This run uses the ASAP7 PDK with modified .lib files. The gates' delay, capacitance and power values were changed, so the results differ from those of the original ASAP7. The other PDK files (.lef, .gds, wire RC) are unchanged.

--- src/rtl/parity_pkg.sv ---
// Shared constants for the parity deserialiser and the odd_sel checker.
// State encoding and parity-mode values live here so both blocks agree.
package parity_pkg;

    localparam logic [1:0] ST_IDLE = 2'd0;
    localparam logic [1:0] ST_DATA = 2'd1;
    localparam logic [1:0] ST_PAR  = 2'd2;

    localparam logic PAR_EVEN = 1'b0;
    localparam logic PAR_ODD  = 1'b1;

    typedef enum logic [1:0] {
        S_IDLE = ST_IDLE,
        S_DATA = ST_DATA,
        S_PAR  = ST_PAR
    } state_t;

endpackage

--- src/rtl/parity_deser_if.sv ---
// Serial-in / parallel-out bundle of the parity deserialiser.
// master drives the serial side, slave is the deserialiser itself.
interface parity_deser_if #(
    parameter int WIDTH = 32
);
    logic             sel;
    logic             din;
    logic             din_valid;
    logic [WIDTH-1:0] bus;
    logic             bus_valid;
    logic             check;
    logic             busy;

    modport master (
        output sel, din, din_valid,
        input  bus, bus_valid, check, busy
    );

    modport slave (
        input  sel, din, din_valid,
        output bus, bus_valid, check, busy
    );
endinterface

--- src/rtl/parity_deser_acc.sv ---
// Running XOR of the data bits of one frame.
// Clear has priority over enable so a start bit always begins from zero.
module parity_acc (
    input  logic clk,
    input  logic rst,
    input  logic i_clr,
    input  logic i_en,
    input  logic i_bit,
    output logic o_acc
);
    logic r_acc;

    // accumulate one bit per enabled cycle
    always_ff @(posedge clk or posedge rst) begin
        if (rst) begin
            r_acc <= 1'b0;
        end else if (i_clr) begin
            r_acc <= 1'b0;
        end else if (i_en) begin
            r_acc <= r_acc ^ i_bit;
        end
    end

    assign o_acc = r_acc;
endmodule

--- src/rtl/parity_deser.sv ---
// Framed serial receiver: start bit, WIDTH data bits LSB first, parity.
// Optional macro PARITY_DESER_ERRCNT_EN adds a saturating err_cnt output.
module parity_deser
    import parity_pkg::*;
#(
    parameter  int WIDTH = 32,
    localparam int CNT_W = $clog2(WIDTH + 1)
) (
    input  logic         clk,
    input  logic         rst,
`ifdef PARITY_DESER_ERRCNT_EN
    parity_deser_if.slave bus_if,
    output logic [7:0]   err_cnt
`else
    parity_deser_if.slave bus_if
`endif
);
    localparam logic [CNT_W-1:0] LAST = CNT_W'(WIDTH - 1);

    state_t           r_state;
    logic [WIDTH-1:0] r_shift;
    logic [CNT_W-1:0] r_cnt;
    logic             r_sel;
    logic [WIDTH-1:0] r_bus;
    logic             r_valid;
    logic             r_check;
    logic             r_busy;

    logic w_start;
    logic w_take;
    logic w_acc;
    logic w_tot;

    assign w_start = (r_state == S_IDLE) && bus_if.din_valid
                     && !bus_if.din;
    assign w_take  = (r_state == S_DATA) && bus_if.din_valid;
    assign w_tot   = w_acc ^ bus_if.din;

    parity_acc u_acc (
        .clk   (clk),
        .rst   (rst),
        .i_clr (w_start),
        .i_en  (w_take),
        .i_bit (bus_if.din),
        .o_acc (w_acc)
    );

    // frame FSM: collect bits, then publish word and check flag
    always_ff @(posedge clk or posedge rst) begin
        if (rst) begin
            r_state <= S_IDLE;
            r_shift <= '0;
            r_cnt   <= '0;
            r_sel   <= PAR_EVEN;
            r_bus   <= '0;
            r_valid <= 1'b0;
            r_check <= 1'b0;
            r_busy  <= 1'b0;
        end else begin
            r_valid <= 1'b0;
            unique case (r_state)
                S_IDLE: begin
                    if (w_start) begin
                        r_state <= S_DATA;
                        r_busy  <= 1'b1;
                        r_sel   <= bus_if.sel;
                        r_shift <= '0;
                        r_cnt   <= '0;
                    end
                end
                S_DATA: begin
                    if (bus_if.din_valid) begin
                        // shift in from the top: first bit ends at LSB
                        r_shift <= {bus_if.din, r_shift[WIDTH-1:1]};
                        r_cnt   <= r_cnt + 1'b1;
                        if (r_cnt == LAST) begin
                            r_state <= S_PAR;
                        end
                    end
                end
                S_PAR: begin
                    if (bus_if.din_valid) begin
                        r_bus   <= r_shift;
                        r_valid <= 1'b1;
                        r_check <= (r_sel == PAR_ODD) ? w_tot : ~w_tot;
                        r_busy  <= 1'b0;
                        r_state <= S_IDLE;
                    end
                end
                default: begin
                    r_state <= S_IDLE;
                    r_busy  <= 1'b0;
                end
            endcase
        end
    end

    assign bus_if.bus       = r_bus;
    assign bus_if.bus_valid = r_valid;
    assign bus_if.check     = r_check;
    assign bus_if.busy      = r_busy;

`ifdef PARITY_DESER_ERRCNT_EN
    logic [7:0] r_err;

    // count published words whose parity disagreed, saturating
    always_ff @(posedge clk or posedge rst) begin
        if (rst) begin
            r_err <= 8'd0;
        end else if (r_valid && !r_check && (r_err != 8'hFF)) begin
            r_err <= r_err + 8'd1;
        end
    end

    assign err_cnt = r_err;
`endif
endmodule

--- src/flat_wrapper.sv ---
// flat-port wrapper written by rule: the top's interface ports become plain ports
module parity_deser_flat import parity_pkg::*;
#(
    parameter  int WIDTH = 32,
    localparam int CNT_W = $clog2(WIDTH + 1)
)
  (clk, rst, bus_if_sel, bus_if_din, bus_if_din_valid, bus_if_bus, bus_if_bus_valid, bus_if_check, bus_if_busy);
  parity_deser_if #(.WIDTH(WIDTH)) bus_if_i ();
  input  logic clk;
  input  logic rst;
  input wire logic [$bits(bus_if_i.sel)-1:0] bus_if_sel;
  input wire logic [$bits(bus_if_i.din)-1:0] bus_if_din;
  input wire logic [$bits(bus_if_i.din_valid)-1:0] bus_if_din_valid;
  output wire logic [$bits(bus_if_i.bus)-1:0] bus_if_bus;
  output wire logic [$bits(bus_if_i.bus_valid)-1:0] bus_if_bus_valid;
  output wire logic [$bits(bus_if_i.check)-1:0] bus_if_check;
  output wire logic [$bits(bus_if_i.busy)-1:0] bus_if_busy;
  assign bus_if_i.sel = bus_if_sel;
  assign bus_if_i.din = bus_if_din;
  assign bus_if_i.din_valid = bus_if_din_valid;
  assign bus_if_bus = bus_if_i.bus;
  assign bus_if_bus_valid = bus_if_i.bus_valid;
  assign bus_if_check = bus_if_i.check;
  assign bus_if_busy = bus_if_i.busy;
  parity_deser #(.WIDTH(WIDTH)) u_core (.clk(clk), .rst(rst), .bus_if(bus_if_i));
endmodule
--- config.mk ---
export PLATFORM = asap7
export DESIGN_NAME = parity_deser_flat
export DESIGN_NICKNAME = d
export VERILOG_FILES = /design/src/rtl/parity_pkg.sv /design/src/rtl/parity_deser_if.sv /design/src/rtl/parity_deser_acc.sv /design/src/rtl/parity_deser.sv /design/src/flat_wrapper.sv
export SDC_FILE = /design/constraint.sdc
export NUM_CORES = 1
export LEC_CHECK = 0
export BUFFER_PORTS_ARGS = -buffer_cell BUFx2_ASAP7_75t_R
export CORE_AREA = 1 1 15.7 11.5
export CORNER = WC
export DETAILED_ROUTE_END_ITERATION = 16
export DIE_AREA = 0 0 16.7 12.5
export GPL_TIMING_DRIVEN = 0
export PLACE_DENSITY = 0.59
export SLEW_MARGIN = 10
export SYNTH_ARGS = -nofsm -noshare
export SYNTH_HDL_FRONTEND = slang
export SYNTH_SLANG_ARGS = --single-unit
export WC_NLDM_LIB_FILES = /design/modified/asap7sc7p5t_AO_RVT_SS_nldm_211120.lib /design/modified/asap7sc7p5t_INVBUF_RVT_SS_nldm_220122.lib /design/modified/asap7sc7p5t_OA_RVT_SS_nldm_211120.lib /design/modified/asap7sc7p5t_SIMPLE_RVT_SS_nldm_211120.lib /design/modified/asap7sc7p5t_SEQ_RVT_SS_nldm_220123.lib
--- constraint.sdc ---
# times in ps, capacitances in fF
create_clock -name clk -period 360 [get_ports clk]
set_clock_uncertainty 15 [all_clocks]
set_input_delay 0 -clock clk [delete_from_list [all_inputs] [get_ports clk]]
set_output_delay 0 -clock clk [all_outputs]
set_load 5 [all_outputs]
--- asap7_excerpts/config.mk ---
# From asap7/config.mk (excerpt)
# A value set with ?= is a default, which the design's own settings replace.
export DONT_USE_CELLS          = *x1p*_ASAP7* *xp*_ASAP7*
export DONT_USE_CELLS          += SDF* ICG*
export IO_PLACER_H             ?= M4
export IO_PLACER_V             ?= M5
export PLACE_DENSITY ?= 0.60
export MIN_ROUTING_LAYER       ?= M2
export MIN_CLK_ROUTING_LAYER   ?= M4
export MAX_ROUTING_LAYER       ?= M7
--- asap7_excerpts/tech.lef ---
# From asap7/lef/asap7_tech_1x_201209.lef (excerpt)
LAYER M1
  TYPE ROUTING ;
  DIRECTION VERTICAL ;
  PITCH 0.036 ;
  WIDTH 0.018 ;
END M1
LAYER M2
  TYPE ROUTING ;
  DIRECTION HORIZONTAL ;
  WIDTH 0.018 ;
  PITCH 0.045 0.036 ;
END M2
LAYER M3
  TYPE ROUTING ;
  DIRECTION VERTICAL ;
  PITCH 0.036 ;
  WIDTH 0.018 ;
END M3
LAYER M4
  TYPE ROUTING ;
  DIRECTION HORIZONTAL ;
  PITCH 0.048 ;
  WIDTH 0.024 ;
END M4
LAYER M5
  TYPE ROUTING ;
  DIRECTION VERTICAL ;
  PITCH 0.048 ;
  WIDTH 0.024 ;
END M5
LAYER M6
  TYPE ROUTING ;
  DIRECTION HORIZONTAL ;
  PITCH 0.064 ;
  WIDTH 0.032 ;
END M6
LAYER M7
  TYPE ROUTING ;
  DIRECTION VERTICAL ;
  PITCH 0.064 ;
  WIDTH 0.032 ;
  TYPE ROUTING ;
  DIRECTION VERTICAL ;
END M7
# From asap7/lef/asap7sc7p5t_28_R_1x_220121a.lef (excerpt)
SITE asap7sc7p5t
  CLASS CORE ;
  SIZE 0.054 BY 0.270 ;
END asap7sc7p5t
--- asap7_excerpts/setRC.tcl ---
# From asap7/setRC.tcl (excerpt)
# kohm/um and fF/um, for estimates until the routed wires are extracted.
set_layer_rc -layer M2 -resistance 4.62311E-02 -capacitance 1.84542E-01
set_layer_rc -layer M3 -resistance 3.63251E-02 -capacitance 1.53955E-01
set_layer_rc -layer M4 -resistance 2.03083E-02 -capacitance 1.89434E-01
set_layer_rc -layer M5 -resistance 1.93005E-02 -capacitance 1.71593E-01
set_layer_rc -layer M6 -resistance 1.18619E-02 -capacitance 1.76146E-01
set_layer_rc -layer M7 -resistance 1.25311E-02 -capacitance 1.47030E-01
set_wire_rc -signal -resistance 3.23151E-02 -capacitance 1.73323E-01
set_wire_rc -clock -resistance 5.13971E-02 -capacitance 1.44549E-01
--- asap7_excerpts/modified/cells.lib ---
/* modified .lib (not the original values) */
/* An excerpt, not the whole library; the values are the modified ones that the flow read. It holds,
   for a selection of cell families, the type with the most instances after synthesis of run 1. Some
   cells of the worst setup path after synthesis of run 1 are included. Delay tables are given for
   some arcs of that path, cut to the rows and columns near its slews and loads. Further tables are
   examples, with their first few index points only. All files have the units and conditions of the
   first. Everything else is left out. */
/* /design/modified/asap7sc7p5t_AO_RVT_SS_nldm_211120.lib (modified) */
library (asap7sc7p5t_AO_RVT_SS_nldm_211120) {
  delay_model : table_lookup;
  capacitive_load_unit (1,ff);
  leakage_power_unit : "1pW";
  time_unit : "1ps";
  voltage_unit : "1V";
  nom_voltage : 0.63;
  lu_table_template (delay_template_7x7_x1) {
    variable_1 : input_net_transition;
    variable_2 : total_output_net_capacitance;
  }
  power_lut_template (power_template_7x7_x1) {
    variable_1 : input_transition_time;
    variable_2 : total_output_net_capacitance;
  }
  cell (AOI21x1_ASAP7_75t_R) {
    area : 0.11664;
    leakage_power () {
      value : 1284.23;
    }
    pin (Y) {
      direction : output;
      function : "(!A1 * !B) + (!A2 * !B)";
      max_capacitance : 23.04;
      timing () {
        related_pin : "A1";
        timing_sense : negative_unate;
        timing_type : combinational;
        cell_rise (delay_template_7x7_x1) {
          index_1 ("5, 10, 20");
          index_2 ("0.36, 0.72, 1.44");
          values ( \
            "7.34714, 8.84665, 11.7338", \
            "8.07237, 9.58279, 12.5118", \
            "9.44487, 11.029, 13.9735" \
          );
        }
      }
      internal_power () {
        related_pin : "B";
        when : "(!A1 * !A2)";
        rise_power (power_template_7x7_x1) {
          index_1 ("5, 10, 20");
          index_2 ("0.36, 0.72, 1.44");
          values ( \
            "0.188613, 0.190922, 0.193169", \
            "0.185362, 0.186587, 0.189766", \
            "0.181611, 0.182817, 0.184221" \
          );
        }
      }
    }
    pin (A1) {
      direction : input;
      capacitance : 0.741204;
      rise_capacitance : 0.734983;
      fall_capacitance : 0.741204;
    }
    pin (A2) {
      direction : input;
      capacitance : 0.637453;
      rise_capacitance : 0.637453;
      fall_capacitance : 0.635834;
    }
    pin (B) {
      direction : input;
      capacitance : 0.767772;
      rise_capacitance : 0.767772;
      fall_capacitance : 0.766253;
    }
  }
}
/* /design/modified/asap7sc7p5t_INVBUF_RVT_SS_nldm_220122.lib (modified) */
library (asap7sc7p5t_INVBUF_RVT_SS_nldm_211120) {
  lu_table_template (delay_template_7x7_x1) {
    variable_1 : input_net_transition;
    variable_2 : total_output_net_capacitance;
  }
  cell (BUFx2_ASAP7_75t_R) {
    area : 0.0729;
    leakage_power () {
      value : 1320.13;
    }
    pin (Y) {
      direction : output;
      function : "A";
      max_capacitance : 92.16;
    }
    pin (A) {
      direction : input;
      capacitance : 0.430525;
      rise_capacitance : 0.430525;
      fall_capacitance : 0.430419;
    }
  }
  cell (BUFx3_ASAP7_75t_R) {
    area : 0.08748;
    pin (Y) {
      direction : output;
      function : "A";
      max_capacitance : 92.16;
      timing () {
        related_pin : "A";
        timing_sense : positive_unate;
        timing_type : combinational;
        cell_rise (delay_template_7x7_x1) {
          index_1 ("5, 10");
          index_2 ("1.44, 2.88");
          values ( \
            "20.0994, 23.6102", \
            "21.7479, 25.2436" \
          );
        }
      }
    }
    pin (A) {
      direction : input;
      capacitance : 0.499551;
      rise_capacitance : 0.499508;
      fall_capacitance : 0.499551;
    }
  }
  cell (INVx1_ASAP7_75t_R) {
    area : 0.04374;
    leakage_power () {
      value : 403.08;
    }
    pin (Y) {
      direction : output;
      function : "!A";
      max_capacitance : 46.08;
      timing () {
        related_pin : "A";
        timing_sense : negative_unate;
        timing_type : combinational;
        cell_rise (delay_template_7x7_x1) {
          index_1 ("5, 10, 20");
          index_2 ("0.72, 1.44, 2.88");
          values ( \
            "7.55138, 11.1137, 18.1478", \
            "8.89618, 12.4831, 19.5252", \
            "11.5596, 15.2219, 22.2799" \
          );
        }
      }
    }
    pin (A) {
      direction : input;
      capacitance : 0.596129;
      rise_capacitance : 0.596129;
      fall_capacitance : 0.595455;
    }
  }
}
/* /design/modified/asap7sc7p5t_OA_RVT_SS_nldm_211120.lib (modified) */
library (asap7sc7p5t_OA_RVT_SS_nldm_211120) {
  lu_table_template (delay_template_7x7_x1) {
    variable_1 : input_net_transition;
    variable_2 : total_output_net_capacitance;
  }
  power_lut_template (power_template_7x7_x1) {
    variable_1 : input_transition_time;
    variable_2 : total_output_net_capacitance;
  }
  cell (OA211x2_ASAP7_75t_R) {
    area : 0.11664;
    pin (Y) {
      direction : output;
      function : "(A1 * B * C) + (A2 * B * C)";
      max_capacitance : 92.16;
      timing () {
        related_pin : "A1";
        timing_sense : positive_unate;
        timing_type : combinational;
        cell_rise (delay_template_7x7_x1) {
          index_1 ("40, 80");
          index_2 ("1.44, 2.88");
          values ( \
            "27.1813, 30.7979", \
            "33.2737, 36.9534" \
          );
        }
      }
    }
    pin (A1) {
      direction : input;
      capacitance : 0.411791;
      rise_capacitance : 0.409549;
      fall_capacitance : 0.411791;
    }
    pin (A2) {
      direction : input;
      capacitance : 0.438077;
      rise_capacitance : 0.438077;
      fall_capacitance : 0.437667;
    }
    pin (B) {
      direction : input;
      capacitance : 0.332097;
      rise_capacitance : 0.332097;
      fall_capacitance : 0.327541;
    }
    pin (C) {
      direction : input;
      capacitance : 0.341392;
      rise_capacitance : 0.341392;
      fall_capacitance : 0.335125;
    }
  }
  cell (OAI22x1_ASAP7_75t_R) {
    area : 0.1458;
    leakage_power () {
      value : 1855.03;
    }
    pin (Y) {
      direction : output;
      function : "(!A1 * !A2) + (!B1 * !B2)";
      max_capacitance : 46.08;
      internal_power () {
        related_pin : "B2";
        when : "(!A1 * A2 * !B1)";
        rise_power (power_template_7x7_x1) {
          index_1 ("5, 10, 20");
          index_2 ("0.72, 1.44");
          values ( \
            "0.317142, 0.318146", \
            "0.313275, 0.313788", \
            "0.310041, 0.308945" \
          );
        }
      }
    }
    pin (A1) {
      direction : input;
      capacitance : 0.897599;
      rise_capacitance : 0.890433;
      fall_capacitance : 0.897599;
    }
    pin (A2) {
      direction : input;
      capacitance : 1.02356;
      rise_capacitance : 1.02356;
      fall_capacitance : 1.02173;
    }
    pin (B1) {
      direction : input;
      capacitance : 0.819158;
      rise_capacitance : 0.819158;
      fall_capacitance : 0.816876;
    }
    pin (B2) {
      direction : input;
      capacitance : 0.945008;
      rise_capacitance : 0.945008;
      fall_capacitance : 0.934961;
    }
  }
}
/* /design/modified/asap7sc7p5t_SIMPLE_RVT_SS_nldm_211120.lib (modified) */
library (asap7sc7p5t_SIMPLE_RVT_SS_nldm_211120) {
  lu_table_template (delay_template_7x7_x1) {
    variable_1 : input_net_transition;
    variable_2 : total_output_net_capacitance;
  }
  cell (AND2x2_ASAP7_75t_R) {
    area : 0.08748;
    pin (Y) {
      direction : output;
      function : "(A * B)";
      max_capacitance : 92.16;
      timing () {
        related_pin : "A";
        timing_sense : positive_unate;
        timing_type : combinational;
        cell_fall (delay_template_7x7_x1) {
          index_1 ("20, 40, 80");
          index_2 ("1.44, 2.88, 5.76");
          values ( \
            "30.7151, 34.8965, 41.9532", \
            "37.234, 41.3998, 48.4842", \
            "47.9074, 52.2797, 59.5135" \
          );
        }
      }
    }
    pin (A) {
      direction : input;
      capacitance : 0.313247;
      rise_capacitance : 0.313247;
      fall_capacitance : 0.306008;
    }
    pin (B) {
      direction : input;
      capacitance : 0.343272;
      rise_capacitance : 0.342922;
      fall_capacitance : 0.343272;
    }
  }
  cell (AND4x1_ASAP7_75t_R) {
    area : 0.10206;
    leakage_power () {
      value : 747.036;
    }
    pin (Y) {
      direction : output;
      function : "(A * B * C * D)";
      max_capacitance : 46.08;
    }
    pin (A) {
      direction : input;
      capacitance : 0.387143;
      rise_capacitance : 0.386682;
      fall_capacitance : 0.387143;
    }
    pin (B) {
      direction : input;
      capacitance : 0.357659;
      rise_capacitance : 0.357659;
      fall_capacitance : 0.351492;
    }
    pin (C) {
      direction : input;
      capacitance : 0.355116;
      rise_capacitance : 0.355116;
      fall_capacitance : 0.347878;
    }
    pin (D) {
      direction : input;
      capacitance : 0.368537;
      rise_capacitance : 0.368537;
      fall_capacitance : 0.360361;
    }
  }
  cell (NAND2x1_ASAP7_75t_R) {
    area : 0.08748;
    leakage_power () {
      value : 438.557;
    }
    pin (Y) {
      direction : output;
      function : "(!A) + (!B)";
      max_capacitance : 46.08;
    }
    pin (A) {
      direction : input;
      capacitance : 0.869405;
      rise_capacitance : 0.869405;
      fall_capacitance : 0.838875;
    }
    pin (B) {
      direction : input;
      capacitance : 0.868977;
      rise_capacitance : 0.868891;
      fall_capacitance : 0.868977;
    }
  }
  cell (NAND2x2_ASAP7_75t_R) {
    area : 0.1458;
    pin (Y) {
      direction : output;
      function : "(!A) + (!B)";
      max_capacitance : 92.16;
      timing () {
        related_pin : "B";
        timing_sense : negative_unate;
        timing_type : combinational;
        cell_rise (delay_template_7x7_x1) {
          index_1 ("5, 10, 20");
          index_2 ("2.88, 5.76, 11.52");
          values ( \
            "11.8755, 18.2958, 30.9339", \
            "13.0478, 19.4253, 32.1032", \
            "15.2973, 21.8251, 34.5348" \
          );
        }
      }
    }
    pin (A) {
      direction : input;
      capacitance : 1.68375;
      rise_capacitance : 1.68375;
      fall_capacitance : 1.62651;
    }
    pin (B) {
      direction : input;
      capacitance : 1.79629;
      rise_capacitance : 1.79629;
      fall_capacitance : 1.79412;
    }
  }
  cell (NOR2x1_ASAP7_75t_R) {
    area : 0.08748;
    leakage_power () {
      value : 1068.5;
    }
    pin (Y) {
      direction : output;
      function : "(!A * !B)";
      max_capacitance : 46.08;
      timing () {
        related_pin : "A";
        timing_sense : negative_unate;
        timing_type : combinational;
        cell_rise (delay_template_7x7_x1) {
          index_1 ("5, 10, 20");
          index_2 ("0.72, 1.44, 2.88");
          values ( \
            "9.06405, 12.0866, 18.0658", \
            "10.1249, 13.1699, 19.1736", \
            "11.9614, 15.0292, 21.0694" \
          );
        }
      }
    }
    pin (A) {
      direction : input;
      capacitance : 0.921401;
      rise_capacitance : 0.89483;
      fall_capacitance : 0.921401;
    }
    pin (B) {
      direction : input;
      capacitance : 0.936541;
      rise_capacitance : 0.936541;
      fall_capacitance : 0.934852;
    }
  }
  cell (OR3x1_ASAP7_75t_R) {
    area : 0.08748;
    leakage_power () {
      value : 636.922;
    }
    pin (Y) {
      direction : output;
      function : "(A) + (B) + (C)";
      max_capacitance : 46.08;
      timing () {
        related_pin : "A";
        timing_sense : positive_unate;
        timing_type : combinational;
        cell_rise (delay_template_7x7_x1) {
          index_1 ("5, 10, 20");
          index_2 ("0.72, 1.44, 2.88");
          values ( \
            "15.0156, 18.8196, 26.1089", \
            "16.3769, 20.1996, 27.5232", \
            "19.0916, 22.894, 30.1344" \
          );
        }
      }
    }
    pin (A) {
      direction : input;
      capacitance : 0.52172;
      rise_capacitance : 0.52172;
      fall_capacitance : 0.521017;
    }
    pin (B) {
      direction : input;
      capacitance : 0.485358;
      rise_capacitance : 0.479094;
      fall_capacitance : 0.485358;
    }
    pin (C) {
      direction : input;
      capacitance : 0.485853;
      rise_capacitance : 0.477365;
      fall_capacitance : 0.485853;
    }
  }
  cell (TIEHIx1_ASAP7_75t_R) {
    area : 0.04374;
    leakage_power () {
      value : 0.891531;
    }
    pin (H) {
      direction : output;
      function : "1";
    }
  }
  cell (XNOR2x2_ASAP7_75t_R) {
    area : 0.16038;
    leakage_power () {
      value : 2000.78;
    }
    pin (Y) {
      direction : output;
      function : "(A * B) + (!A * !B)";
      max_capacitance : 92.16;
      timing () {
        related_pin : "A";
        timing_sense : positive_unate;
        timing_type : combinational;
        when : "B";
        cell_rise (delay_template_7x7_x1) {
          index_1 ("5, 10");
          index_2 ("1.44, 2.88");
          values ( \
            "33.8372, 40.0819", \
            "35.2415, 41.4883" \
          );
        }
      }
    }
    pin (A) {
      direction : input;
      capacitance : 0.839038;
      rise_capacitance : 0.838281;
      fall_capacitance : 0.839038;
    }
    pin (B) {
      direction : input;
      capacitance : 0.798676;
      rise_capacitance : 0.798676;
      fall_capacitance : 0.719493;
    }
  }
}
/* /design/modified/asap7sc7p5t_SEQ_RVT_SS_nldm_220123.lib (modified) */
library (asap7sc7p5t_SEQ_RVT_SS_nldm_220123) {
  lu_table_template (delay_template_7x7) {
    variable_1 : input_net_transition;
    variable_2 : total_output_net_capacitance;
  }
  power_lut_template (passive_power_template_7x1) {
    variable_1 : input_transition_time;
  }
  cell (DFFASRHQNx1_ASAP7_75t_R) {
    area : 0.37908;
    leakage_power () {
      value : 2562.81;
    }
    pin (QN) {
      direction : output;
      function : "IQN";
      max_capacitance : 46.08;
      timing () {
        related_pin : "CLK";
        timing_sense : non_unate;
        timing_type : rising_edge;
        cell_fall (delay_template_7x7) {
          index_1 ("5, 10");
          index_2 ("1.44, 2.88, 5.76");
          values ( \
            "78.0376, 90.3878, 108.266", \
            "79.6499, 92.0025, 109.869" \
          );
        }
      }
    }
    pin (CLK) {
      direction : input;
      capacitance : 0.308127;
      rise_capacitance : 0.308127;
      fall_capacitance : 0.307711;
      internal_power () {
        when : "(!D * !RESETN * !SETN * !QN)";
        rise_power (passive_power_template_7x1) {
          index_1 ("5, 10");
          values ( \
            "0.271703, 0.269691" \
          );
        }
      }
    }
    pin (D) {
      direction : input;
      capacitance : 0.374746;
      rise_capacitance : 0.374746;
      fall_capacitance : 0.370402;
    }
    pin (RESETN) {
      direction : input;
      capacitance : 0.499858;
      rise_capacitance : 0.499858;
      fall_capacitance : 0.497757;
    }
    pin (SETN) {
      direction : input;
      capacitance : 0.728751;
      rise_capacitance : 0.728751;
      fall_capacitance : 0.728389;
    }
    ff (IQN,IQNN) {
      clear : "!SETN";
      clocked_on : "CLK";
      next_state : "!D";
      preset : "!RESETN";
    }
  }
}
The following results are with the modified .lib, not the original.
Word-level counts from Yosys, hierarchy flattened
Cells that the tools add are included. W data, S select, Z words.

Register bits: 77. Bits of input ports: 5. Output and inout port bits: 35. Word-level logic and storage cells: 51.

$add $sub $neg: 1. Equality and inequality tests: 7. Multiplexer cells: 19. Bitwise logic cells: 3. Reductions and logical operators: 12.

Operators by type and width (count): $mux W32 (2); $pmux W32 S2 (1); $mux W6 (2); $pmux W6 S2 (1); $mux W2 (4); $ne A2 B2 Y1 const B (4); $mux W1 (7); $add A6 B1 Y6 const B (1); $eq A6 B5 Y1 const B (1); $pmux W2 S3 (1); $reduce_and A3 Y1 (2); $reduce_and A2 Y1 (2); $reduce_and A4 Y1 (1); $reduce_bool A2 Y1 (2); $logic_and A1 B1 Y1 (3); $pmux W1 S3 (1); $eq A2 B1 Y1 const B (1); $eq A2 B2 Y1 const B (1); $logic_not A2 Y1 (1); $not A1 Y1 (2); $logic_not A1 Y1 (1); $xor A1 B1 Y1 (1).

Logic depth before layout (Yosys ltp)
Gate-level depths: netlist of run 1.

Depth in word-level cells: 5. Mapped depth: 6. Depth with buffers taken out: 3.

Cells and area by module
Synthesis of run 1 repeated with hierarchy kept, for this count alone.

Cell total of the unflattened synthesis: 295. Area total of the unflattened synthesis: 51.161 um2.

By module, submodules not included: parity_deser (instances 1, cells each 287, area an instance 50.301 um2, seq. area each 28.810 um2); parity_acc (instances 1, cells each 8, area an instance 0.860 um2, seq. area each 0.379 um2).

Worst setup path before layout of run 1
OpenSTA, ideal clock, no wires.

Path type: reg2reg. Start: register u_core.r_state[1]. End: register u_core.r_cnt[1]. Library setup time: 28.3 ps. Arrival: 241.3 ps. Required time: 316.7 ps. Slack: 75.4 ps. Stages on the path, launching flop included: 6. Path buffers: 2. Clock period less this slack: 284.6 ps. Cells stage by stage: DFFASRHQNx1 AND2x2 BUFx6f NAND2x2 OA211x2 BUFx3.

Longest elaborated chain between the ends: 5. Elaborated cells between the ends (all ways): 9. Those cells by class: 3 x eq/ne; 1 x mux; 5 x reduce/logical.

Ends and longest elaborated chain: start: declaration (line parity_deser.sv:20) `state_t r_state;`; start signal: assignment (line parity_deser.sv:51) `r_state <= S_IDLE;`; start signal: assignment (line parity_deser.sv:64) `r_state <= S_DATA;`; start signal: assignment (line parity_deser.sv:77) `r_state <= S_PAR;`; $logic_not A2 Y1 (line parity_deser.sv:34, parity_deser.sv:61); $logic_and A1 B1 Y1 (line parity_deser.sv:34) `assign w_start = (r_state == S_IDLE) && bus_if.din_valid`; $logic_and A1 B1 Y1 (line parity_deser.sv:35) `&& !bus_if.din;`; $ne A2 B2 Y1 (no line); $reduce_and A3 Y1 (no line); end signal: assignment (line parity_deser.sv:75) `r_cnt <= r_cnt + 1'b1;`; end: declaration (line parity_deser.sv:22) `logic [CNT_W-1:0] r_cnt;`.

Several ways; a longest one is shown, not always the timed one. A chain may end at the register's enable or synchronous reset.

Worst setup path in the final report of run 1
Ends and elaborated chain as after synthesis.

Use of the excerpt's cells after synthesis of run 1
Cells by type: DFFASRHQNx1 (count 77, area of all instances 29.189 um2); INVx1 (count 48, area of all instances 2.100 um2); AOI21x1 (count 33, area of all instances 3.849 um2); AND4x1 (count 33, area of all instances 3.368 um2); OAI22x1 (count 32, area of all instances 4.666 um2); BUFx2 (count 14, area of all instances 1.021 um2); OR3x1 (count 4, area of all instances 0.350 um2); OA211x2 (count 3, area of all instances 0.350 um2); AND2x2 (count 2, area of all instances 0.175 um2); BUFx3 (count 2, area of all instances 0.175 um2); NAND2x1 (count 2, area of all instances 0.175 um2); XNOR2x2 (count 1, area of all instances 0.160 um2); NAND2x2 (count 1, area of all instances 0.146 um2); NOR2x1 (count 1, area of all instances 0.087 um2); TIEHIx1 (count 1, area of all instances 0.044 um2); other types (20) (count 43, area of all instances 6.036 um2); all cells (count 297, area of all instances 51.890 um2).

Cell delays on the worst setup path before layout of run 1
OpenSTA, ideal clock, no wires.

Path type: reg2reg. Launch clock arrival: 0.0 ps.

Arcs: DFFASRHQNx1 (timing arc CLK -> QN, edges rise -> fall, input transition 0.0 ps, fanout 7, load capacitance 3.50 fF, arc delay 92.6 ps, output arrival 92.6 ps); AND2x2 (timing arc A -> Y, edges fall -> fall, input transition 57.3 ps, fanout 3, load capacitance 1.54 fF, arc delay 42.2 ps, output arrival 134.8 ps); BUFx6f (timing arc A -> Y, edges fall -> fall, input transition 15.2 ps, fanout 10, load capacitance 6.99 fF, arc delay 29.5 ps, output arrival 164.2 ps); NAND2x2 (timing arc B -> Y, edges fall -> rise, input transition 17.7 ps, fanout 8, load capacitance 10.05 fF, arc delay 30.7 ps, output arrival 195.0 ps); OA211x2 (timing arc A1 -> Y, edges rise -> rise, input transition 56.7 ps, fanout 1, load capacitance 0.50 fF, arc delay 27.3 ps, output arrival 222.3 ps); BUFx3 (timing arc A -> Y, edges rise -> rise, input transition 9.4 ps, fanout 1, load capacitance 0.37 fF, arc delay 19.0 ps, output arrival 241.3 ps).

Arrival: 241.3 ps. Required time: 316.7 ps. Slack: 75.4 ps.

The following results are with the modified .lib, not the original.
==> results.json, run 1 <==
{
  "status": "finished, final reports clean",
  "yosys_register_bits": 77,
  "total_global_routing_track_utilization_pct": 5.89,
  "dp_hpwl_um": 690,
  "fillCellCount": 756,
  "power_report.internal_total_mw": 0.455,
  "cts_buffer_depth": 2,
  "drc": 0,
  "critical_register_to_register_path_startpoint": "u_core.r_state[1]",
  "placement_rows": 38,
  "arrival_ps": 354,
  "fin_crit_sh_pct": 87.0,
  "finalWorstPathRequiredPeriod_ps": 313,
  "finalNetCount": 442,
  "vdd_drop_max_v": 0.00230,
  "design_power_total_mw": 0.643,
  "synth_cells": 297,
  "final.setup.worst_slack_ps": 46.9,
  "antenna_left": 0,
  "tightest_slew_ps": 119,
  "setup-violations-final": 0,
  "first_global_vias": 3144,
  "gp_congestion": 0.522,
  "endpoint_type_of_the_worst_setup_path": "register",
  "fin_cells": 518,
  "syn_area_per_cell_um2": 0.175,
  "initial_utilization_pct": 34.6,
  "max_cap_violations": 0,
  "clk_latency_ps": 82,
  "n_antenna_cell": 0,
  "crit-reg2reg-capture": "u_core.r_cnt[1]",
  "synth_area_leaders": "DFFASRHQNx1, OAI22x1, AOI21x1, AND4x1, INVx1",
  "power_density_nw_per_um2": 10100,
  "worst-r2r-cell-count": 5,
  "yosys_warnings": 1,
  "avgViaCountPerCell": 6.48,
  "maximum_number_of_pins_on_one_net_before_global_route_repair": 29,
  "cts.clk_slew.worst_paths_ps": 30,
  "slew-limit-headroom_pct": 62.7,
  "post_synth_instance_area_um2": 51.9,
  "setup.worst_path.start_class": "register",
  "setup_repair_after_global_routing_missed_its_margin": "false",
  "synthDistinctLibCells": 35,
  "numClockSinks": 77,
  "core_um2": 150,
  "cts.htree.levels": 3,
  "tritoncts": "built",
  "route.vias.total": 3358,
  "p_switching_mw": 0.187,
  "flow.area_growth_from_synthesis_pct": 22.4,
  "cts-resized-gates": 0,
  "wl_m4_um": 73,
  "synth_sequential_area_ratio_pct": 56.3,
  "place.port_buffers": 38,
  "sw_frac_of_total_pct": 29.1,
  "synth_largest_type_area_fraction_pct": 56.3,
  "critical-path-max-stage-delay_ps": 108,
  "wl_um": 968,
  "crit_path_top_delay_cell": "DFFASRHQNx1",
  "power.share.combinational_pct": 25.3,
  "numPlacedInstances": 489,
  "synth-async-reset-ratio_pct": 100,
  "cts-buffers-inserted": 9,
  "m3RoutedLength_um": 447,
  "final_slew_violations": 0,
  "grt-ovfl-total": 0,
  "maxClockFrequency_mhz": 3190,
  "die-width_um": 16.7,
  "report.final.hold_viol_count": 0,
  "timing.critical_path.fanout_max": 10,
  "wirelength_m2_um": 424,
  "timing.reg2reg.setup_slack_ps": 47,
  "fin_setup_tns_ps": 0,
  "grt_first_pass_wirelength_um": 1570,
  "cp.required_ps": 400,
  "dpl_worst_slack_ps": 53.7,
  "top_reg_cell_synth": "DFFASRHQNx1",
  "dieArea_um2": 209,
  "cp_cell_sequence": "AND2x2 > BUFx6f > NAND2x2 > OA211x2 > BUFx3",
  "postPlaceCellArea_um2": 60.9,
  "drive_gt1_share_pct": 26.5,
  "p_seq_share_pct": 58.5,
  "critPathKind": "register to register",
  "chipHeight_um": 12.5,
  "worst_hold_path_type": "primary input to async pin",
  "layout.cell_area.non_filler_um2": 63.5,
  "yosys.area.top_type": "DFFASRHQNx1",
  "p_clk_share_pct": 16.1,
  "drt-wirelength-per-cell_um": 1.87,
  "clk_root_buffer_cell": "BUFx4",
  "io_pins": 40,
  "drt_pass1_iterations": 2,
  "drt_first_iter_violations": 62,
  "p_leak_nw": 407
}
## through the flow
stage | utilization (%) | hold slack, ps
2_1_floorplan | - | 12.8
5_1_grt | 42.3 | 1.06
3_3_place_gp | 40.1 | 31.0
3_5_place_dp | 40.5 | 19.7
4_1_cts | 42.3 | 0.838
6_report | 42.3 | 1.33
## power by group through the flow
stage / clock (mW) / combinational, mW / sequential, mW
floorplan: 0 / 0.139 / 0.374
global placement: 0 / 0.156 / 0.381
detailed placement: 0 / 0.160 / 0.382
CTS: 0.107 / 0.163 / 0.376
global route: 0.113 / 0.172 / 0.380
finish: 0.104 / 0.163 / 0.376
## worst max-delay path, delay by kind of cell (launching register included)
family,cells,cell delay (ps)
AOI/OAI and AO/OA,1,30
buffers and inverters,2,52
DFF,1,107
and+or+nand+nor,2,82
## kinds of logic after synthesis
kind of cell           count (synthesis)  share of synthesized area, %
AO/OA/AOI/OAI                         83                          21.3
other                                  1                        0.0843
flip-flops                            77                          56.3
XOR/XNOR                               2                         0.618
buffers and inverters                 79                          10.9
AND/OR/NAND/NOR                       55                          10.8
## cells in the mapped netlist (all sizes together), types with 3 or more instances
cell type,number
OR3,4
AND3,3
DFFASRHQN,77
OAI22,32
BUF,30
OA211,3
AOI21,33
AO21,5
NAND2,3
AND4,33
AO31,4
INV,49
AND2,3
## cell usage in the layout (no fill, tap or decap), types with 3 or more instances in the layout
cell type,Yosys,layout
AND3x1,3,3
BUFx4,0,9
AND4x1,33,33
BUFx6f,8,10
DFFASRHQNx1,77,77
BUFx4f,3,3
AO21x1,5,5
TIEHIx1,1,77
AOI21x1,33,33
OAI22x1,32,32
OR3x1,4,4
INVx1,48,48
BUFx12f,3,4
INVx2,1,4
AO31x2,4,4
BUFx2,14,65
OA211x2,3,3
## layout make-up
cell class	count	area, um2	area share (%)
sequential	77	29.2	46.0
multi-input combinational	140	17.0	26.8
timing repair buffer	53	4.36	6.86
buffer	30	3.50	5.51
tie	77	3.37	5.30
tap	76	2.22	3.49
inverter	49	2.17	3.42
clock buffer	12	1.47	2.32
clock inverter	4	0.233	0.367
## flip-flops by register name, summed over array words and instances, names as in the netlist
| signal | count |
|---|---|
| u_core.bus_if.bus | 32 |
| u_core.r_shift | 32 |
| u_core.r_cnt | 6 |
| u_core.r_state | 2 |
| u_core.bus_if.bus_valid | 1 |
| u_core.bus_if.busy | 1 |
| u_core.bus_if.check | 1 |
| u_core.r_sel | 1 |
| u_core.u_acc.o_acc | 1 |
## how the worst max path moves through the flow
stage / start / to / slack, ps / cells after the start
2_1_floorplan: u_core.r_state[1] / u_core.r_cnt[1] / 75 / 5
3_3_place_gp: u_core.r_state[1] / u_core.r_cnt[1] / 56 / 5
3_5_place_dp: u_core.r_state[1] / u_core.r_cnt[1] / 54 / 5
4_1_cts: u_core.r_state[1] / u_core.r_cnt[1] / 50 / 5
5_1_grt: u_core.r_state[0] / u_core.r_sel / 43 / 5
6_report: u_core.r_state[1] / u_core.r_cnt[1] / 47 / 5
## layer usage
layer  GRT usage [%]  vias to the layer above  part of all wire (%)
M4              2.56                       27                   7.5
M1                 -                     1230                     -
M3              10.9                      156                    46
M6                 0                        0                     0
M5              1.54                        0                   2.5
M7                 0                        -                     0
M2              13.9                     1945                    44
## repair_timing
item | CTS | global route
setup buffers | 0 | 0
hold buffers | 13 | 0
hold endpoints to repair | 67 | 0
Power figures use the tool's default switching activity.
==> inputs of run 2 (changes only) <==
--- a/config.mk
+++ b/config.mk
@@ -11,7 +11,9 @@
 export DETAILED_ROUTE_END_ITERATION = 16
 export DIE_AREA = 0 0 16.7 12.5
 export GPL_TIMING_DRIVEN = 0
+export HOLD_SLACK_MARGIN = 6.0
 export PLACE_DENSITY = 0.59
+export SKIP_LAST_GASP = 1
 export SLEW_MARGIN = 10
 export SYNTH_ARGS = -nofsm -noshare
 export SYNTH_HDL_FRONTEND = slang
The following results are with the modified .lib, not the original.
==> results.json, run 2 (same netlist as run 1, synthesis figures left out) <==
{
  "status": "finished, final reports clean",
  "fin_setup_tns_ps": 0,
  "clk_latency_ps": 82,
  "timing.critical_path.depth": 6,
  "first_global_vias": 3153,
  "finalNetCount": 444,
  "worst-r2r-cell-count": 6,
  "power_density_nw_per_um2": 10100,
  "critical_path.n_buffers_inverters": 4,
  "placement_rows": 38,
  "gp_congestion": 0.522,
  "grt_first_pass_wirelength_um": 1580,
  "drt_pass1_iterations": 3,
  "p_switching_mw": 0.187,
  "critical-path-max-stage-delay_ps": 108,
  "cts_buffer_depth": 2,
  "n_antenna_cell": 0,
  "timing.critical_path.fanout_max": 10,
  "p_seq_share_pct": 58.5,
  "critPathKind": "register to register",
  "cp_cell_sequence": "BUFx2 > BUFx2 > AND4x1 > BUFx2 > AOI21x1 > BUFx2",
  "io_pins": 40,
  "initial_utilization_pct": 34.6,
  "setup.worst_path.start": "u_core.r_state[0]",
  "crit_path_top_delay_cell": "DFFASRHQNx1",
  "arrival_ps": 376,
  "setup_repair_after_global_routing_missed_its_margin": "false",
  "flow.area_growth_from_synthesis_pct": 22.7,
  "dieArea_um2": 209,
  "chipHeight_um": 12.5,
  "finalWorstPathRequiredPeriod_ps": 332,
  "timing.reg2reg.setup_slack_ps": 28,
  "cts.htree.levels": 3,
  "final_cell_mix": "DFFASRHQNx1, TIEHIx1, BUFx2, INVx1",
  "max_cap_violations": 0,
  "report.final.hold_viol_count": 0,
  "drive_gt1_share_pct": 26.8,
  "endpoint": "u_core.r_sel",
  "worst_hold_path_type": "primary input to register",
  "fin_crit_sh_pct": 92.2,
  "maxClockFrequency_mhz": 3010,
  "tritoncts": "built",
  "wl_um": 970,
  "total_global_routing_track_utilization_pct": 5.92,
  "p_clk_share_pct": 16.2,
  "vdd_drop_max_v": 0.00231,
  "power.share.combinational_pct": 25.4,
  "place.port_buffers": 38,
  "power_report.internal_total_mw": 0.456,
  "drc": 0,
  "fillCellCount": 755,
  "final_slew_violations": 0,
  "cp_top_family": "buffers and inverters",
  "crit-reg2reg-capture": "u_core.r_sel",
  "sw_frac_of_total_pct": 29.1,
  "cp.required_ps": 404,
  "die-width_um": 16.7,
  "cts-buffers-inserted": 9,
  "crit_path_frequent_cell": "BUFx2",
  "setup.worst_path.start_class": "register",
  "final.hold.worst_slack_ps": 15.1,
  "maximum_number_of_pins_on_one_net_before_global_route_repair": 29,
  "cts.clk_slew.worst_paths_ps": 28,
  "antenna_left": 0,
  "route.vias.total": 3369,
  "avgViaCountPerCell": 6.48,
  "critical_register_to_register_path_startpoint": "u_core.r_state[0]",
  "drt_first_iter_violations": 75,
  "endpoint_type_of_the_worst_setup_path": "register",
  "tightest_slew_ps": 118,
  "core_um2": 150,
  "slew-limit-headroom_pct": 63.0,
  "setup-violations-final": 0,
  "clk_root_buffer_cell": "BUFx4",
  "drt-wirelength-per-cell_um": 1.87,
  "numClockSinks": 77,
  "dp_hpwl_um": 690,
  "p_leak_nw": 409,
  "grt-ovfl-total": 0
}
[run 2: through the flow]
stage          util [%]  std cells  setup WS, ps  cell area (um2)  power [mW]
2_1_floorplan         -        373          75.4             55.2       0.513
3_3_place_gp       40.1        487          56.1             60.2       0.537
3_5_place_dp       40.5        489          53.7             60.9       0.542
4_1_cts            42.4        520          29.4             63.7       0.646
5_1_grt            42.4        520          19.8             63.7       0.665
6_report           42.4        520          28.2             63.7       0.643
[run 2: layout make-up]
cell class,count,area [um2],area share [%]
tie cells,77,3.37,5.29
plain buffers,30,3.50,5.50
inverters,49,2.17,3.41
well taps,76,2.22,3.48
multi-input cells,140,17.0,26.7
clock inverters,4,0.233,0.366
repair buffers,55,4.51,7.08
clock buffers,12,1.47,2.31
flip-flops and latches,77,29.2,45.9
[run 2: what timing repair did]
item / CTS / global route
setup buffers: 0 / 0
hold buffers: 15 / 0
hold endpoints to repair: 71 / 0
gates resized for setup: 0 / 0
[run 2: how the worst min path moves through the flow]
stage                                start                       to  cells past startpoint
after global placement          bus_if_din       u_core.r_shift[31]                      3
after CTS                       bus_if_din          u_core.r_cnt[0]                      6
final                     bus_if_din_valid    u_core.bus_if.bus[28]                      6
after global routing            bus_if_din          u_core.r_cnt[0]                      6
after floorplan                 bus_if_sel             u_core.r_sel                      3
after detailed placement               rst  u_core.bus_if.bus_valid                      2
[run 2: worst min-delay path: stages]
cell and delay, ps:
BUFx2 18, BUFx2 21, BUFx2 23, BUFx6f 25, AND4x1 39, AOI21x1 7
[run 2: metal layers]
layer	track usage [%]	up-vias	routed length, um
M3	11.0	169	446
M4	2.56	29	81
M5	1.54	0	23
M6	0	0	0
M7	0	-	0
M2	14.0	1937	419
M1	-	1234	-
[run 2: power groups by stage]
stage / sequential [mW] / combinational [mW] / clock [mW]
finish: 0.376 / 0.163 / 0.104
global route: 0.380 / 0.172 / 0.113
CTS: 0.376 / 0.163 / 0.107
detailed placement: 0.382 / 0.160 / 0
global placement: 0.381 / 0.156 / 0
floorplan: 0.374 / 0.139 / 0
==> inputs of run 3 (changes only) <==
--- a/config.mk
+++ b/config.mk
@@ -6,13 +6,16 @@
 export NUM_CORES = 1
 export LEC_CHECK = 0
 export BUFFER_PORTS_ARGS = -buffer_cell BUFx2_ASAP7_75t_R
+export CELL_PAD_IN_SITES_DETAIL_PLACEMENT = 0
+export CELL_PAD_IN_SITES_GLOBAL_PLACEMENT = 1
 export CORE_AREA = 1 1 15.7 11.5
 export CORNER = WC
 export DETAILED_ROUTE_END_ITERATION = 16
 export DIE_AREA = 0 0 16.7 12.5
 export GPL_TIMING_DRIVEN = 0
 export HOLD_SLACK_MARGIN = 6.0
-export PLACE_DENSITY = 0.59
+export PLACE_DENSITY = 0.67
+export SETUP_SLACK_MARGIN = 15.0
 export SKIP_LAST_GASP = 1
 export SLEW_MARGIN = 10
 export SYNTH_ARGS = -nofsm -noshare
The following results are with the modified .lib, not the original.
==> results.json, run 3 (same netlist as run 1, synthesis figures left out) <==
{
  "groute.layer.m4.usage_pct": 2.43,
  "core_um2": 150,
  "tritoncts": "built",
  "area.sequential_um2": 29.2,
  "dieArea_um2": 209,
  "critical_register_to_register_path_startpoint": "u_core.r_state[0]",
  "route.vias.total": 3340,
  "setup_repair_after_global_routing_missed_its_margin": "false",
  "power_density_nw_per_um2": 10000,
  "power_report.internal_total_mw": 0.449,
  "timing.reg2reg.setup_slack_ps": 28,
  "grt_first_pass_wirelength_um": 1590,
  "gp_congestion": 0.524,
  "fin_setup_tns_ps": 0,
  "tightest_slew_ps": 135,
  "grt-ovfl-total": 0,
  "numClockSinks": 77,
  "drc": 0,
  "finalNetCount": 443,
  "worst_hold_path_type": "primary input to async pin",
  "drt-wirelength-per-cell_um": 1.87,
  "sw_frac_of_total_pct": 29.3,
  "io_pins": 40,
  "clk_root_buffer_cell": "BUFx4",
  "report.final.hold_viol_count": 0,
  "setup.worst_path.start": "u_core.r_state[0]",
  "wl_um": 970,
  "groute.layer.m3.usage_pct": 10.4,
  "timing.critical_path.fanout_max": 10,
  "fillCellCount": 773,
  "vdd_drop_max_v": 0.00259,
  "cts.htree.levels": 3,
  "die-width_um": 16.7,
  "cts-resized-gates": 0,
  "cp.required_ps": 405,
  "dpl_worst_slack_ps": 53.8,
  "antenna_left": 0,
  "multi_input_gate_area_in_the_final_layout_um2": 17.0,
  "placement_rows": 38,
  "p_switching_mw": 0.186,
  "p_leak_nw": 402,
  "power.share.combinational_pct": 25.5,
  "drive_gt1_share_pct": 26.9,
  "final.setup.worst_slack_ps": 28.3,
  "initial_utilization_pct": 34.6,
  "p_clk_share_pct": 15.3,
  "postPlaceCellArea_um2": 60.7,
  "final_slew_violations": 0,
  "maximum_number_of_pins_on_one_net_before_global_route_repair": 32,
  "endpoint_type_of_the_worst_setup_path": "register",
  "final_cell_mix": "DFFASRHQNx1, TIEHIx1, BUFx2, INVx1",
  "max_cap_violations": 0,
  "maxClockFrequency_mhz": 3010,
  "drt_first_iter_violations": 77,
  "slew-limit-headroom_pct": 57.8,
  "arrival_ps": 376,
  "cts_setup_buffers": 0,
  "p_seq_share_pct": 59.1,
  "cts_buffer_depth": 2,
  "crit-reg2reg-capture": "u_core.r_sel",
  "clk_latency_ps": 81,
  "place.port_buffers": 38,
  "final.hold.worst_slack_ps": 12.8,
  "setup-violations-final": 0,
  "globalRoutem2Util_pct": 15.2,
  "layout.cell_area.non_filler_um2": 63.3,
  "design_power_total_mw": 0.636,
  "n_antenna_cell": 0,
  "status": "finished, final reports clean",
  "cts-buffers-inserted": 9,
  "total_global_routing_track_utilization_pct": 6.00,
  "flow.area_growth_from_synthesis_pct": 21.9,
  "chipHeight_um": 12.5,
  "critPathKind": "register to register",
  "finalWorstPathRequiredPeriod_ps": 332,
  "dp_hpwl_um": 680,
  "drt_pass1_iterations": 3,
  "cts.clk_slew.worst_paths_ps": 30,
  "avgViaCountPerCell": 6.44,
  "fin_crit_sh_pct": 92.1,
  "first_global_vias": 3099,
  "grt.busiest_layer": "M2",
  "setup.worst_path.start_class": "register",
  "worst-r2r-cell-count": 6
}
run 3: routing by layer:
metal / vias up / wire, um
M4: 27 / 73
M2: 1919 / 440
M1: 1232 / -
M6: 0 / 0
M3: 162 / 435
M5: 0 / 20
M7: - / 0
run 3: worst max-delay path: stages (launching register included):
cell and delay [ps]:
DFFASRHQNx1 109, BUFx2 56, BUFx2 45, AND4x1 26, BUFx2 25, AOI21x1 10
BUFx2 23
run 3: worst max path at each step:
| stage | end |
|---|---|
| 2_1_floorplan | u_core.r_cnt[1] |
| 3_3_place_gp | u_core.r_cnt[1] |
| 3_5_place_dp | u_core.r_cnt[1] |
| 4_1_cts | u_core.r_sel |
| 5_1_grt | u_core.r_sel |
| 6_report | u_core.r_sel |
run 3: final cells by class:
type,instances,share of cell area [%]
buffer,30,5.53
clock buffer,12,2.03
clock inverter,4,0.438
inverter,49,3.43
multi-input combinational,140,26.9
sequential,77,46.1
tap,76,3.50
tie,77,5.32
timing repair buffer,54,6.73
run 3: power by group through the flow:
stage / clock network [mW] / registers (mW) / logic [mW]
2_1_floorplan: 0 / 0.374 / 0.139
3_5_place_dp: 0 / 0.382 / 0.159
6_report: 0.0975 / 0.376 / 0.162
3_3_place_gp: 0 / 0.382 / 0.156
5_1_grt: 0.107 / 0.380 / 0.173
4_1_cts: 0.101 / 0.376 / 0.163
run 3: per-stage QoR:
step                      utilization [%]  std cells
after CTS                            42.1        519
after global routing                 42.1        519
after floorplan                         -        373
after detailed placement             40.4        489
final                                42.1        519
after global placement               40.1        487
run 3: timing repair:
item | CTS | global route
hold buffers | 14 | 0
hold endpoints to repair | 99 | 0
setup endpoints to repair | 0 | 0
